## config.mk

```make
export PLATFORM = ihp-sg13g2
export DESIGN_NAME = out_port_arbiter_flat
export DESIGN_NICKNAME = d
export VERILOG_FILES = /design/src/rtl/out_port_arbiter_pkg.sv /design/src/rtl/out_port_arbiter_if.sv /design/src/rtl/out_port_arbiter_rr_prio_pick.sv /design/src/rtl/out_port_arbiter.sv /design/src/flat_wrapper.sv
export SDC_FILE = /design/constraint.sdc
export NUM_CORES = 1
export LEC_CHECK = 0
export ABC_AREA = 1
export BUFFER_PORTS_ARGS = -buffer_cell sg13g2_buf_2
export CORE_MARGIN = 22
export CORE_UTILIZATION = 59
export CTS_CLUSTER_SIZE = 5
export DETAILED_ROUTE_END_ITERATION = 8
export GPL_TIMING_DRIVEN = 1
export PLACE_DENSITY_LB_ADDON = 0.25
export SLEW_MARGIN = 20
export SYNTH_ARGS = -nofsm -noshare
export SYNTH_HDL_FRONTEND = slang
export SYNTH_SLANG_ARGS = --single-unit
```

## constraint.sdc

```tcl
create_clock -name clk -period 10.05 [get_ports clk]
set_input_delay 0.5025 -clock clk [delete_from_list [all_inputs] [get_ports clk]]
set_output_delay 0.5025 -clock clk [all_outputs]
set_load 0.02 [all_outputs]
```

## src/rtl/out_port_arbiter_pkg.sv

```systemverilog
// Shared constants for the output-port arbiter: default sizing and FSM encodings.
// Imported by the interface, the picker and the arbiter top.
package out_port_arbiter_pkg;

    localparam int PORT_NUB_TOTAL  = 16;
    localparam int PRIORITY        = 8;
    localparam int DATA_LENGTH_MAX = 512;
    localparam int TIMEOUT_CYCLES  = 1023;

    localparam logic [1:0] ST_IDLE  = 2'd0;
    localparam logic [1:0] ST_ARB   = 2'd1;
    localparam logic [1:0] ST_GRANT = 2'd2;
    localparam logic [1:0] ST_GAP   = 2'd3;

endpackage

```

## src/rtl/out_port_arbiter_if.sv

```systemverilog
// Request/grant bundle between the input modules (master) and one output-port arbiter (slave).
// Per-input fields are packed flat: input i owns [i*WP +: WP] and [i*WL +: WL].
interface out_port_arbiter_if
    import out_port_arbiter_pkg::*;
#(
    parameter int PORT_NUM = PORT_NUB_TOTAL,
    parameter int PRIO_NUM = PRIORITY,
    parameter int LEN_MAX  = DATA_LENGTH_MAX
);
    localparam int WS = $clog2(PORT_NUM);
    localparam int WP = $clog2(PRIO_NUM);
    localparam int WL = $clog2(LEN_MAX);

    logic [PORT_NUM-1:0]    req;
    logic [PORT_NUM*WP-1:0] req_prio;
    logic [PORT_NUM*WL-1:0] req_len;
    logic [PORT_NUM-1:0]    in_vld;
    logic [PORT_NUM-1:0]    grant;
    logic [WS-1:0]          grant_id;
    logic                   busy;
    logic                   pkt_done;
    logic                   timeout_err;

    modport master (
        output req, req_prio, req_len, in_vld,
        input  grant, grant_id, busy, pkt_done, timeout_err
    );

    modport slave (
        input  req, req_prio, req_len, in_vld,
        output grant, grant_id, busy, pkt_done, timeout_err
    );

endinterface

```

## src/rtl/out_port_arbiter_rr_prio_pick.sv

```systemverilog
// Combinational winner selection: highest priority among active requests,
// ties broken by the first active index at or after rr_ptr (wrapping).
module rr_prio_pick
    import out_port_arbiter_pkg::*;
#(
    parameter int PORT_NUM = PORT_NUB_TOTAL,
    parameter int WS       = $clog2(PORT_NUM),
    parameter int WP       = $clog2(PRIORITY)
) (
    input  logic [PORT_NUM-1:0]    req,
    input  logic [PORT_NUM*WP-1:0] req_prio,
    input  logic [WS-1:0]          rr_ptr,
    output logic                   win_vld,
    output logic [WS-1:0]          win_id
);

    logic [WP-1:0] prio_a [PORT_NUM];
    logic [WP-1:0] top_prio;
    logic [WS:0]   scan;
    logic          found;

    // NOTE: every variable gets a default at the top of always_comb, so no path can infer a latch.
    always_comb begin
        win_vld  = |req;
        win_id   = '0;
        top_prio = '0;
        found    = 1'b0;
        scan     = '0;

        for (int i = 0; i < PORT_NUM; i++) begin
            prio_a[i] = req_prio[i*WP +: WP];
        end

        for (int i = 0; i < PORT_NUM; i++) begin
            if (req[i] && prio_a[i] > top_prio) begin
                top_prio = prio_a[i];
            end
        end

        // Walk the ring starting at rr_ptr; the first candidate at top priority wins.
        for (int k = 0; k < PORT_NUM; k++) begin
            scan = {1'b0, rr_ptr} + (WS+1)'(k);
            if (scan >= (WS+1)'(PORT_NUM)) begin
                scan = scan - (WS+1)'(PORT_NUM);
            end
            if (!found && req[scan[WS-1:0]] && prio_a[scan[WS-1:0]] == top_prio) begin
                found  = 1'b1;
                win_id = scan[WS-1:0];
            end
        end
    end

endmodule

```

## src/rtl/out_port_arbiter.sv

```systemverilog
// Output-port arbiter: IDLE -> ARB -> GRANT -> GAP tenure FSM with beat counter and
// idle watchdog; holds one grant until the packet completes or the watchdog fires.
module out_port_arbiter
    import out_port_arbiter_pkg::*;
#(
    parameter int PORT_NUM = PORT_NUB_TOTAL,
    parameter int PRIO_NUM = PRIORITY,
    parameter int LEN_MAX  = DATA_LENGTH_MAX,
    parameter int TIMEOUT  = TIMEOUT_CYCLES
) (
    input logic               clk,
    input logic               rst_n,
    out_port_arbiter_if.slave bus
);

    localparam int WS = $clog2(PORT_NUM);
    localparam int WP = $clog2(PRIO_NUM);
    localparam int WL = $clog2(LEN_MAX);
    localparam int WW = $clog2(TIMEOUT + 1);

    logic [1:0]    state;
    logic [WS-1:0] rr_ptr;
    logic [WS-1:0] grant_id_q;
    logic [WL:0]   beat_cnt;
    logic [WW-1:0] wdog;

    logic          win_vld;
    logic [WS-1:0] win_id;
    logic [WL-1:0] len_a [PORT_NUM];
    logic [WL:0]   len_load;
    logic [WS-1:0] rr_next;
    logic          beat;
    logic          last_beat;
    logic          expire;

    rr_prio_pick #(
        .PORT_NUM (PORT_NUM),
        .WS       (WS),
        .WP       (WP)
    ) u_pick (
        .req      (bus.req),
        .req_prio (bus.req_prio),
        .rr_ptr   (rr_ptr),
        .win_vld  (win_vld),
        .win_id   (win_id)
    );

    always_comb begin
        for (int i = 0; i < PORT_NUM; i++) begin
            len_a[i] = bus.req_len[i*WL +: WL];
        end
        // A zero-length request still occupies one beat.
        len_load  = (len_a[win_id] == '0) ? (WL+1)'(1) : {1'b0, len_a[win_id]};
        rr_next   = (grant_id_q == WS'(PORT_NUM - 1)) ? '0 : grant_id_q + 1'b1;
        beat      = (state == ST_GRANT) && bus.in_vld[grant_id_q];
        last_beat = beat && (beat_cnt == (WL+1)'(1));
        expire    = (state == ST_GRANT) && !beat && (wdog == WW'(TIMEOUT - 1));
    end

    // NOTE: reset is sampled on the clock edge and all state uses non-blocking assignments.
    always_ff @(posedge clk) begin
        if (!rst_n) begin
            state      <= ST_IDLE;
            rr_ptr     <= '0;
            grant_id_q <= '0;
            beat_cnt   <= '0;
            wdog       <= '0;
        end else begin
            case (state)
                ST_IDLE: begin
                    if (|bus.req) state <= ST_ARB;
                end
                ST_ARB: begin
                    if (win_vld) begin
                        grant_id_q <= win_id;
                        beat_cnt   <= len_load;
                        wdog       <= '0;
                        state      <= ST_GRANT;
                    end else begin
                        state <= ST_IDLE;
                    end
                end
                ST_GRANT: begin
                    if (beat) begin
                        beat_cnt <= beat_cnt - 1'b1;
                        wdog     <= '0;
                    end else if (wdog != WW'(TIMEOUT)) begin
                        wdog <= wdog + 1'b1;
                    end
                    if (last_beat || expire) begin
                        rr_ptr <= rr_next;
                        state  <= ST_GAP;
                    end
                end
                default: begin
                    state <= (|bus.req) ? ST_ARB : ST_IDLE;
                end
            endcase
        end
    end

    assign bus.busy        = (state == ST_GRANT);
    assign bus.grant       = bus.busy ? (PORT_NUM'(1) << grant_id_q) : '0;
    assign bus.grant_id    = grant_id_q;
    assign bus.pkt_done    = last_beat;
    assign bus.timeout_err = expire;

endmodule
```

## src/flat_wrapper.sv

```systemverilog
// flat-port wrapper written by rule: the top's interface ports become plain ports
module out_port_arbiter_flat import out_port_arbiter_pkg::*;
#(
    parameter int PORT_NUM = PORT_NUB_TOTAL,
    parameter int PRIO_NUM = PRIORITY,
    parameter int LEN_MAX  = DATA_LENGTH_MAX,
    parameter int TIMEOUT  = TIMEOUT_CYCLES
)
  (clk, rst_n, bus_req, bus_req_prio, bus_req_len, bus_in_vld, bus_grant, bus_grant_id, bus_busy, bus_pkt_done, bus_timeout_err);
  out_port_arbiter_if #(.PORT_NUM(PORT_NUM), .PRIO_NUM(PRIO_NUM), .LEN_MAX(LEN_MAX)) bus_i ();
  input logic clk;
  input logic rst_n;
  input wire logic [$bits(bus_i.req)-1:0] bus_req;
  input wire logic [$bits(bus_i.req_prio)-1:0] bus_req_prio;
  input wire logic [$bits(bus_i.req_len)-1:0] bus_req_len;
  input wire logic [$bits(bus_i.in_vld)-1:0] bus_in_vld;
  output wire logic [$bits(bus_i.grant)-1:0] bus_grant;
  output wire logic [$bits(bus_i.grant_id)-1:0] bus_grant_id;
  output wire logic [$bits(bus_i.busy)-1:0] bus_busy;
  output wire logic [$bits(bus_i.pkt_done)-1:0] bus_pkt_done;
  output wire logic [$bits(bus_i.timeout_err)-1:0] bus_timeout_err;
  assign bus_i.req = bus_req;
  assign bus_i.req_prio = bus_req_prio;
  assign bus_i.req_len = bus_req_len;
  assign bus_i.in_vld = bus_in_vld;
  assign bus_grant = bus_i.grant;
  assign bus_grant_id = bus_i.grant_id;
  assign bus_busy = bus_i.busy;
  assign bus_pkt_done = bus_i.pkt_done;
  assign bus_timeout_err = bus_i.timeout_err;
  out_port_arbiter #(.PORT_NUM(PORT_NUM), .PRIO_NUM(PRIO_NUM), .LEN_MAX(LEN_MAX), .TIMEOUT(TIMEOUT)) u_core (.clk(clk), .rst_n(rst_n), .bus(bus_i));
endmodule
```

## ihp-sg13g2_excerpts/config.mk

```make
# From ihp-sg13g2/config.mk (excerpt)
# A value set with ?= is a default, which the design's own settings replace.
export DONT_USE_CELLS += \
sg13g2_lgcp_1 \
sg13g2_sighold \
sg13g2_slgcp_1 \
sg13g2_dfrbp_2
export CORE_MARGIN ?= 17.5
export PLACE_DENSITY ?= 0.65
export MIN_ROUTING_LAYER    ?= Metal2
export MAX_ROUTING_LAYER    ?= Metal5
```

## ihp-sg13g2_excerpts/tech.lef

```lef
# From ihp-sg13g2/lef/sg13g2_tech.lef (excerpt)
LAYER Metal2
  TYPE ROUTING ;
  DIRECTION VERTICAL ;
  PITCH 0.48 ;
  WIDTH 0.20 ;
END Metal2
LAYER Metal3
  TYPE ROUTING ;
  DIRECTION HORIZONTAL ;
  PITCH 0.42 ;
  WIDTH 0.20 ;
END Metal3
LAYER Metal4
  TYPE ROUTING ;
  DIRECTION VERTICAL ;
  PITCH 0.48 ;
  WIDTH 0.20 ;
END Metal4
LAYER Metal5
  TYPE ROUTING ;
  DIRECTION HORIZONTAL ;
  PITCH 0.42 ;
  WIDTH 0.20 ;
END Metal5
# From ihp-sg13g2/lef/sg13g2_stdcell.lef (excerpt)
SITE CoreSite
  CLASS CORE ;
  SIZE 0.48 BY 3.78 ;
END CoreSite
```

## ihp-sg13g2_excerpts/setRC.tcl

```tcl
# From ihp-sg13g2/setRC.tcl (excerpt)
# kohm/um and pF/um, for estimates until the routed wires are extracted.
set_layer_rc -layer Metal2 -resistance 2.53519E-03 -capacitance 1.69121E-04
set_layer_rc -layer Metal3 -resistance 1.54329E-03 -capacitance 1.82832E-04
set_layer_rc -layer Metal4 -resistance 6.31424E-04 -capacitance 1.66454E-04
set_layer_rc -layer Metal5 -resistance 6.84051E-04 -capacitance 8.57431E-05
set_wire_rc -signal -resistance 2.07259E-03 -capacitance 1.73072E-04
set_wire_rc -clock -resistance 2.48603E-03 -capacitance 1.44812E-04
```

## ihp-sg13g2_excerpts/cells.lib

```liberty
/* Parts of the Liberty data used for synthesis and timing (excerpt, values as in the source).
   Cells: for some kinds of gate, the type with the most total area after synthesis (run 1). Some
   cells of the worst setup path after synthesis (run 1) are included. Some of that path's arcs have
   their delay table, with only the index points near the path's slews and loads. The other tables
   are samples, cut to their first index points. Everything else is left out. */
/* ihp-sg13g2/lib/sg13g2_stdcell_typ_1p20V_25C.lib */
library (sg13g2_stdcell_typ_1p20V_25C) {
  delay_model : table_lookup;
  capacitive_load_unit (1,pf);
  leakage_power_unit : "1pW";
  time_unit : "1ns";
  voltage_unit : "1V";
  input_threshold_pct_fall : 50;
  input_threshold_pct_rise : 50;
  nom_temperature : 25;
  nom_voltage : 1.2;
  output_threshold_pct_fall : 50;
  output_threshold_pct_rise : 50;
  slew_lower_threshold_pct_fall : 20;
  slew_lower_threshold_pct_rise : 20;
  slew_upper_threshold_pct_fall : 80;
  slew_upper_threshold_pct_rise : 80;
  operating_conditions (sg13g2_stdcell_typ_1p20V_25C) {
    process : 1;
    temperature : 25;
    voltage : 1.2;
  }
  power_lut_template (POWER_7x7ds1) {
    variable_1 : input_transition_time;
    variable_2 : total_output_net_capacitance;
  }
  lu_table_template (TIMING_DELAY_7x7ds1) {
    variable_1 : input_net_transition;
    variable_2 : total_output_net_capacitance;
  }
  cell (sg13g2_buf_16) {
    area : 45.36;
    pin (X) {
      direction : "output";
      function : "A";
      timing () {
        related_pin : "A";
        timing_sense : positive_unate;
        timing_type : combinational;
        cell_rise (TIMING_DELAY_7x7ds1) {
          index_1 ("0.0186, 0.0966, 0.174");
          index_2 ("0.001, 0.3744");
          values ( \
            "0.0559696, 0.129942", \
            "0.09361, 0.168776", \
            "0.118026, 0.195208" \
          );
        }
      }
    }
    pin (A) {
      direction : "input";
      capacitance : 0.0170499;
      rise_capacitance : 0.0173358;
      fall_capacitance : 0.016764;
    }
  }
  cell (sg13g2_buf_8) {
    area : 23.5872;
    pin (X) {
      direction : "output";
      function : "A";
      timing () {
        related_pin : "A";
        timing_sense : positive_unate;
        timing_type : combinational;
        cell_fall (TIMING_DELAY_7x7ds1) {
          index_1 ("0.0186, 0.0966");
          index_2 ("0.001, 0.1872");
          values ( \
            "0.0630408, 0.128584", \
            "0.100198, 0.166951" \
          );
        }
      }
    }
    pin (A) {
      direction : "input";
      capacitance : 0.00856578;
      rise_capacitance : 0.00870885;
      fall_capacitance : 0.00842272;
    }
  }
  cell (sg13g2_dfrbpq_1) {
    area : 48.9888;
    cell_leakage_power : 510.516;
    pin (Q) {
      direction : "output";
      function : "IQ";
    }
    pin (CLK) {
      direction : "input";
      capacitance : 0.00276968;
      rise_capacitance : 0.00296935;
      fall_capacitance : 0.00253673;
    }
    pin (D) {
      direction : "input";
      capacitance : 0.00141962;
      rise_capacitance : 0.00140953;
      fall_capacitance : 0.00142972;
    }
    pin (RESET_B) {
      direction : "input";
      capacitance : 0.00508666;
      rise_capacitance : 0.00509659;
      fall_capacitance : 0.00507838;
    }
    ff (IQ,IQN) {
      clear : "RESET_B'";
      clocked_on : "CLK";
      next_state : "D";
    }
  }
  cell (sg13g2_inv_1) {
    area : 5.4432;
    cell_leakage_power : 63.0032;
    pin (Y) {
      direction : "output";
      function : "!(A)";
    }
    pin (A) {
      direction : "input";
      capacitance : 0.00286745;
      rise_capacitance : 0.0029192;
      fall_capacitance : 0.00281571;
    }
  }
  cell (sg13g2_nand2_1) {
    area : 7.2576;
    cell_leakage_power : 81.2456;
    pin (Y) {
      direction : "output";
      function : "!(A*B)";
      internal_power () {
        related_pin : "B";
        rise_power (POWER_7x7ds1) {
          index_1 ("0.0186, 0.0966");
          index_2 ("0.001, 0.0234");
          values ( \
            "0.00191815, 0.00206323", \
            "0.00176814, 0.00192937" \
          );
        }
      }
    }
    pin (A) {
      direction : "input";
      capacitance : 0.00288593;
      rise_capacitance : 0.00292764;
      fall_capacitance : 0.00284422;
    }
    pin (B) {
      direction : "input";
      capacitance : 0.00297812;
      rise_capacitance : 0.00309603;
      fall_capacitance : 0.0028602;
    }
  }
  cell (sg13g2_nand2_2) {
    area : 10.8864;
    pin (Y) {
      direction : "output";
      function : "!(A*B)";
      timing () {
        related_pin : "A";
        timing_sense : negative_unate;
        timing_type : combinational;
        cell_fall (TIMING_DELAY_7x7ds1) {
          index_1 ("0.0186, 0.0966, 0.174");
          index_2 ("0.001, 0.0468");
          values ( \
            "0.027759, 0.128487", \
            "0.0486642, 0.169885", \
            "0.0604594, 0.205843" \
          );
        }
      }
    }
    pin (A) {
      direction : "input";
      capacitance : 0.00559162;
      rise_capacitance : 0.00568422;
      fall_capacitance : 0.00549903;
    }
    pin (B) {
      direction : "input";
      capacitance : 0.00571313;
      rise_capacitance : 0.00595231;
      fall_capacitance : 0.00547395;
    }
  }
  cell (sg13g2_nand3_1) {
    area : 9.072;
    pin (Y) {
      direction : "output";
      function : "!(A*B*C)";
      timing () {
        related_pin : "A";
        timing_sense : negative_unate;
        timing_type : combinational;
        cell_rise (TIMING_DELAY_7x7ds1) {
          index_1 ("0.0186, 0.0966");
          index_2 ("0.001, 0.0234");
          values ( \
            "0.0256186, 0.0893872", \
            "0.0492942, 0.132368" \
          );
        }
        cell_fall (TIMING_DELAY_7x7ds1) {
          index_1 ("0.0186, 0.0966");
          index_2 ("0.001, 0.0234, 0.039");
          values ( \
            "0.0439296, 0.180243, 0.273306", \
            "0.0694206, 0.217081, 0.310674" \
          );
        }
      }
    }
    pin (A) {
      direction : "input";
      capacitance : 0.00287977;
      rise_capacitance : 0.00291574;
      fall_capacitance : 0.0028438;
    }
    pin (B) {
      direction : "input";
      capacitance : 0.00300949;
      rise_capacitance : 0.00311491;
      fall_capacitance : 0.00290407;
    }
    pin (C) {
      direction : "input";
      capacitance : 0.00297917;
      rise_capacitance : 0.00310025;
      fall_capacitance : 0.00285809;
    }
  }
  cell (sg13g2_nor2_1) {
    area : 7.2576;
    cell_leakage_power : 82.9235;
    pin (Y) {
      direction : "output";
      function : "!(A+B)";
    }
    pin (A) {
      direction : "input";
      capacitance : 0.00304068;
      rise_capacitance : 0.00301218;
      fall_capacitance : 0.00306918;
    }
    pin (B) {
      direction : "input";
      capacitance : 0.00291906;
      rise_capacitance : 0.00299277;
      fall_capacitance : 0.00284534;
    }
  }
  cell (sg13g2_nor2b_1) {
    area : 9.072;
    pin (Y) {
      direction : "output";
      function : "!(A+!B_N)";
      timing () {
        related_pin : "A";
        timing_sense : negative_unate;
        timing_type : combinational;
        cell_rise (TIMING_DELAY_7x7ds1) {
          index_1 ("0.0186, 0.0966, 0.174");
          index_2 ("0.001, 0.0234");
          values ( \
            "0.035322, 0.168088", \
            "0.0582541, 0.20336", \
            "0.0706163, 0.236802" \
          );
        }
      }
    }
    pin (A) {
      direction : "input";
      capacitance : 0.00292348;
      rise_capacitance : 0.00299738;
      fall_capacitance : 0.00284958;
    }
    pin (B_N) {
      direction : "input";
      capacitance : 0.00226593;
      rise_capacitance : 0.00229613;
      fall_capacitance : 0.00223574;
    }
  }
  cell (sg13g2_o21ai_1) {
    area : 9.072;
    cell_leakage_power : 126.64;
    pin (Y) {
      direction : "output";
      function : "!((A1+A2)*B1)";
    }
    pin (A1) {
      direction : "input";
      capacitance : 0.00337155;
      rise_capacitance : 0.00346418;
      fall_capacitance : 0.00327892;
    }
    pin (A2) {
      direction : "input";
      capacitance : 0.0033406;
      rise_capacitance : 0.00352754;
      fall_capacitance : 0.00315366;
    }
    pin (B1) {
      direction : "input";
      capacitance : 0.00320963;
      rise_capacitance : 0.00329962;
      fall_capacitance : 0.00311964;
    }
  }
}
```

The excerpt's cells in the synthesized netlist (run 1)
instances and area
  cell              count  total area (um2)
  nand2_1           326    2366.0
  nand3_1           197    1787.2
  o21ai_1           196    1778.1
  dfrbpq_1          30     1469.7
  inv_1             217    1181.2
  nand2_2           101    1099.5
  nor2_1            134    972.5
  nor2b_1           32     290.3
  buf_16            5      226.8
  buf_8             8      188.7
  other types (26)  515    5593.5
  all cells         1761   16953.4

Cell delays on the worst setup path before layout (run 1)
OpenSTA, ideal clock, no wires.

start of the path
  path type = input port to flip-flop
  arrival at the input port = 0.5025 ns

arcs
  cell             pins    edge in and out  input slew (ns)  output load (pF)  cell delay (ns)
  buf_8            A->X    fall->fall       0.0000           0.0223            0.0616
  nand2_2          A->Y    fall->rise       0.0233           0.0174            0.0458
  nand2_2          A->Y    rise->fall       0.0455           0.0055            0.0456
  nand2_2          A->Y    fall->rise       0.0340           0.0060            0.0318
  nand2_2          B->Y    rise->fall       0.0303           0.0055            0.0471
  nand2_2          A->Y    fall->rise       0.0333           0.0115            0.0402
  nand2_2          A->Y    rise->fall       0.0415           0.0110            0.0572
  nand2_2          A->Y    fall->rise       0.0484           0.0057            0.0352
  nand2_2          A->Y    rise->fall       0.0275           0.0083            0.0466
  nor2b_1          A->Y    fall->rise       0.0390           0.0029            0.0530
  nand2_1          A->Y    rise->fall       0.0472           0.0055            0.0586
  nand2_2          B->Y    fall->rise       0.0481           0.0115            0.0505
  [95 not listed]  --      --               --               --                --
  buf_16           A->X    rise->rise       0.0365           0.0468            0.0737
  nand2b_1         B->Y    rise->fall       0.0264           0.0028            0.0481
  nand3_1          A->Y    fall->rise       0.0325           0.0029            0.0356
  nand3_1          A->Y    rise->fall       0.0360           0.0022            0.0573
  nor2b_1          B_N->Y  fall->fall       0.0468           0.0058            0.0828
  nor2_2           A->Y    fall->rise       0.0329           0.0060            0.0590
  nand2_1          B->Y    rise->fall       0.0451           0.0058            0.0645
  nor2_2           A->Y    fall->rise       0.0496           0.0060            0.0641
  nand2_2          B->Y    rise->fall       0.0477           0.0055            0.0527
  nand2_2          A->Y    fall->rise       0.0342           0.0057            0.0314
  nand2_2          A->Y    rise->fall       0.0322           0.0055            0.0416
  nand2_2          A->Y    fall->rise       0.0353           0.0014            0.0250

end of the path
  arrival = 7.2049 ns
  data required time = 9.9333 ns
  path slack = 2.7284 ns

==> results.md, run 1 <==
- Status: finished clean
- Buffers on Ports: 248
- Area Growth Syn to Fin: 12.1%
- Starting Density: 0.603
- Setup violators final: 0
- Pwr/cell area: 81.8 nW/um2
- Initial antenna violation count: 0
- Max-fanout violation count: 0
- Vias: 12400
- H-tree depth: 3
- Static Leak: 640 nW
- Netlist Area Pre-Place: 17000 um2
- Area after DPL: 18800 um2
- Worst path slowest cell: buf_1
- CTS Buf Count: 9
- Main flop type after synthesis: dfrbpq_1
- Vias in the first global route: 11300
- Final instance area: 19000 um2
- Boundary Pins: 249
- Required time of the critical path: 10100 ps
- # clock sinks: 30
- Drt via density: 6.05
- Routed Antenna Nets: 0
- Commonest non-fill, non-tap cell in the layout: nand2_1
- CP max stage delay: 230 ps
- Full die area: 45600 um2
- Post-Route WL: 47.5 mm
- Worst vdd ir: 0.00343 V
- Most frequent cells in the layout: 326 x nand2_1, 249 x buf_2, 219 x inv_1
- Die Width: 214 um
- Total track usage: 0.136
- GPL Wtd Cong: 0.676
- Critical path type: in -> reg
- Yosys warnings: 1
- Clock Skews: 2.80 ps
- Crit Path Max Fanout: 8
- Syn Area/Cell: 9.63 um2
- Final Worst Setup Slack: 983 ps
- Grt total ovfl: 0
- Clock buffer depth: 2
- DRC Markers: 0
- Max Freq: 110 MHz
- Core Footprint: 28100 um2
- Antenna cells: 0
- Post-DP HPWL: 41.7 mm
- Endpoint arrival time on the critical path: 9110 ps
- Rows: 44
- First-pass GRT wire length: 72.7 mm
- Taps Inserted: 0
- Clock-pin slew on the worst setup and hold paths: 20 ps
- Die Ht: 214 um
- Synthesized netlist cell count: 1761
- Final core utilization: 0.676
- Cts hold-fix bufs: 0
- Root buffer cell: buf_8
- Seq/Total Area, Yosys: 0.0867
- Critical path endpoint category: flip-flop
- Routed wire per std cell: 23.2 um
- Worst-Margin Slew: 394 ps
- Largest net degree at the start of global routing: 9
- # resized after CTS: 0
- Min-Delay Path Class: reg -> reg
- Initial DRC count: 922
- Count of final hold-check violations: 0
- Cell variety after synth: 36
- Yosys reg bits: 30
- Post-CTS Setup Bufs: 0
- Minimum clock period: 9070 ps
- Max-slew violation count: 0
- CP startpoint kind: primary input
- TritonCTS clock tree: built
- Cell mode on critical path: nand2_2
- RSZ-0062 raised after global routing: no
- Clock latency on the worst-skew pair: 170 ps
- Fin nets: 2276
- DP Worst Slack: 883 ps
- TritonRoute pass-1 iters: 5
- Max_slew headroom: 0.843
- Period utilization: 0.902
- Share of cells above drive strength 1: 0.207
- Total Power: 1.55 mW
- Fin Setup TNS: 0 ps
- Max cap viols: 0
==> per-layer routing <==
metal   global-route usage  vias to the layer above  routed length (um)
Metal1                   -                     6242                   -
Metal4              0.0135                        6                4480
Metal2               0.363                     5485               24100
Metal3               0.189                      673               18800
Metal5                   0                        -                  31
==> flip-flops by register name, summed over array words and instances (netlist names) <==
register,cells
u_core.beat_cnt,10
u_core.state,2
u_core.wdog,10
u_core.bus.grant_id,4
u_core.rr_ptr,4
==> synthesized netlist by cell type, types with 5 or more instances <==
cell	instances	area, um2
a221oi_1	5	72.6
buf_1	55	399
nand2b_1	88	798
nand2_1	326	2370
o21ai_1	196	1780
mux2_1	17	308
nor2b_1	32	290
nand2_2	101	1100
xor2_1	7	102
nor3_1	31	281
nor3_2	5	81.6
a21o_1	7	88.9
nand3b_1	37	470
nand3_1	197	1790
buf_8	8	189
buf_2	7	63.5
nand4_1	14	152
a22oi_1	9	97.6
inv_1	217	1180
xnor2_1	15	218
a21oi_2	15	218
buf_4	41	595
a21oi_1	103	934
nor2b_2	7	88.9
nor2_1	134	973
nand2b_2	19	276
nor4_1	6	65.3
dfrbpq_1	30	1470
buf_16	5	227
nor2_2	14	152
==> worst max-delay path, delay by kind of cell <==
kind	cells	cell delay [ps]
simple gates	111	7350
buf+inv	6	1110
xor+xnor	1	140
==> power breakdown <==
part | switching [mW] | internal, mW
registers | 0.0107 | 0.187
logic | 0.802 | 0.455
clock network | 0.0336 | 0.0661
==> path summary, 6_finish.rpt <==
kind	startpoint	end	slack [ps]	depth (start not counted)
setup / recovery	bus_req[0]	u_core.beat_cnt[0]	980	118
hold / removal	u_core.wdog[8]	u_core.wdog[8]	300	2
setup reg to reg	u_core.rr_ptr[0]	u_core.beat_cnt[0]	4800	43
hold reg to reg	u_core.wdog[8]	u_core.wdog[8]	300	2
==> logic make-up (layout without fill, tap and decap cells) <==
| group | Yosys count | in the layout | share of synthesized area |
|---|---|---|---|
| xor gates and xnor gates | 22 | 22 | 0.0188 |
| AOI/OAI and AO/OA | 335 | 335 | 0.188 |
| muxes | 17 | 17 | 0.0182 |
| other | 1 | 30 | 0.000428 |
| buffers and inverters | 339 | 599 | 0.160 |
| and+or+nand+nor | 1017 | 1017 | 0.528 |
| DFF | 30 | 30 | 0.0867 |
==> per-stage QoR <==
step	instances	hold slack, ps
after floorplan	1790	278
after global placement	2039	292
after detailed placement	2039	297
after CTS	2050	304
after global routing	2050	326
final	2050	304
==> area by class of cell <==
class	instances	area, um2
tie	30	218
multi-input combinational	1391	12800
sequential	30	1470
clock inverter	2	10.9
clock buffer	9	212
fill	1667	9090
inverter	222	1220
timing repair buffer	366	3110
(Power assumes the default switching activity.)
==> inputs of run 2 (changes only) <==
==> constraint.sdc (replaced) <==
create_clock -name clk -period 10.4 [get_ports clk]
set_input_delay 0.52 -clock clk [delete_from_list [all_inputs] [get_ports clk]]
set_output_delay 0.52 -clock clk [all_outputs]
set_load 0.02 [all_outputs]
==> run 2 against run 1 <==
- final cell count about the same
- cell area about the same
- sequential share of layout area about the same
- critical path depth unchanged
- global-route usage about the same
- routed wire length down 0.58%
- register-to-register slack better by 430 ps
- combinational power down 3%
- clock skew about the same
- clock power about the same
==> results.md, run 2 (synthesis results as in run 1) <==
- Crit Path Max Fanout: 8 (unchanged)
- Max cap viols: 0 (unchanged)
- Post-Route WL: 47.2 mm (-0.58%)
- Period utilization: 0.876
- Initial antenna violation count: 0 (unchanged)
- Worst vdd ir: 0.00491 V (+43%)
- Reg2reg setup slack: 5230 ps (+430 ps)
- Pwr/cell area: 79.3 nW/um2 (-3.1%)
- Boundary Pins: 249 (unchanged)
- First-pass GRT wire length: 72.6 mm (-0.18%)
- Most frequent cells in the layout: 326 x nand2_1, 248 x buf_2, 219 x inv_1
- Worst path slowest cell: buf_1
- Post-CTS Setup Bufs: 0 (unchanged)
- R2R depth: 43 (unchanged)
- GPL Wtd Cong: 0.674 (-0.34%)
- H-tree depth: 3 (unchanged)
- Starting Density: 0.603 (unchanged)
- Drt via density: 6.01 (-0.74%)
- Total track usage: 0.136 (-0.000430)
- Minimum clock period: 9110 ps
- Commonest non-fill, non-tap cell in the layout: nand2_1
- CP max stage delay: 270 ps (+40 ps)
- CP startpoint kind: primary input
- Die Ht: 214 um (unchanged)
- Largest net degree at the start of global routing: 9 (unchanged)
- Taps Inserted: 0 (unchanged)
- Top Registers: u_core.beat_cnt x10, u_core.wdog x10
- RSZ-0062 raised after global routing: no
- Endpoint arrival time on the critical path: 9160 ps (+50 ps)
- Root buffer cell: buf_8
- Post-DP HPWL: 41.5 mm (-0.47%)
- Core Footprint: 28100 um2 (unchanged)
- Static Leak: 642 nW (+0.31%)
- Min-Delay Path Class: reg -> reg
- CTS Buf Count: 9 (unchanged)
- Die Width: 214 um (unchanged)
- Cts hold-fix bufs: 0 (unchanged)
- Required time of the critical path: 10450 ps (+350 ps)
- Status: finished clean
- Full die area: 45600 um2 (unchanged)
- Clock Skews: 2.84 ps (+0.0373 ps)
- Clock latency on the worst-skew pair: 170 ps (about the same)
- Vias: 12300 (-0.69%)
- Fin Setup TNS: 0 ps (unchanged)
- # clock sinks: 30 (unchanged)
- TritonRoute pass-1 iters: 4 (-1)
- Max Freq: 110 MHz
- Max-fanout violation count: 0 (unchanged)
- DP Worst Slack: 1310 ps (+423 ps)
- Max-slew violation count: 0 (unchanged)
- Clock-pin slew on the worst setup and hold paths: 30 ps (about the same)
- Grt total ovfl: 0 (unchanged)
- Fin nets: 2277 (+0.044%)
- # resized after CTS: 0 (unchanged)
- Area Growth Syn to Fin: 12.1% (about the same)
- DRC Markers: 0 (unchanged)
- Buffers on Ports: 248 (unchanged)
- Antenna cells: 0 (unchanged)
- Initial DRC count: 1097 (+19%)
- Hold Path Cell Cnt: 2 (unchanged)
- Clock buffer depth: 2 (unchanged)
- Count of final hold-check violations: 0 (unchanged)
- Routed wire per std cell: 23.0 um (-0.63%)
- Setup violators final: 0 (unchanged)
- Max_slew headroom: 0.836 (-0.00732)
- Critical path endpoint category: flip-flop
- Share of cells above drive strength 1: 0.206 (-0.000588)
- Vias in the first global route: 11300 (+0.35%)
- Worst-Margin Slew: 412 ps (+18.4 ps)
- TritonCTS clock tree: built
- Routed Antenna Nets: 0 (unchanged)
- Rows: 44 (unchanged)
- Cell mode on critical path: nand2_2
- Final Worst Setup Slack: 1290 ps (+310 ps)
- Critical path type: in -> reg
==> run 2: changes by cell type in the layout (fill, tap and decap cells not counted) <==
cell	before	now
buf_1	117	119
buf_2	249	248
==> run 2: power breakdown <==
part / switching, mW / total (mW) / internal (mW)
clock: 0.0331 / 0.0973 / 0.0638
combinational: 0.776 / 1.22 / 0.442
sequential: 0.0106 / 0.191 / 0.181
total: 0.820 / 1.51 / 0.687
==> run 2: through the flow <==
step	std cells	power, mW	instance area (um2)	hold slack [ps]	util
after global routing	2051	1.65	19000	320	0.677
after detailed placement	2040	1.39	18800	300	0.669
after global placement	2040	1.36	18800	291	0.669
after floorplan	1790	1.29	17200	278	-
final	2051	1.51	19000	303	0.677
after CTS	2051	1.49	19000	306	0.677
==> run 2: critical path: cells and delay by family <==
family                 cells  cell delay (ps)
XOR/XNOR                   1              180
AND/OR/NAND/NOR          109             7150
buffers and inverters      7             1150
AO/OA/AOI/OAI              1               90
==> run 2: area by class of cell <==
type                       instances  area, um2
clock buffer                       9        212
fill                            1636       9090
multi-input combinational       1391      12800
tie                               30        218
sequential                        30       1470
timing repair buffer             367       3110
clock inverter                     2       10.9
inverter                         222       1220
==> run 2: per-layer routing <==
| metal | up-vias | wire length [um] | track usage |
|---|---|---|---|
| Metal4 | 2 | 4320 | 0.00767 |
| Metal5 | - | 10 | 0 |
| Metal3 | 632 | 18900 | 0.189 |
| Metal1 | 6239 | - | - |
| Metal2 | 5447 | 24000 | 0.367 |
==> run 2: worst paths after layout <==
path,end,start
min,u_core.wdog[6],u_core.wdog[6]
max reg2reg,u_core.beat_cnt[0],u_core.rr_ptr[0]
max,u_core.beat_cnt[0],bus_req[0]
min reg2reg,u_core.wdog[6],u_core.wdog[6]
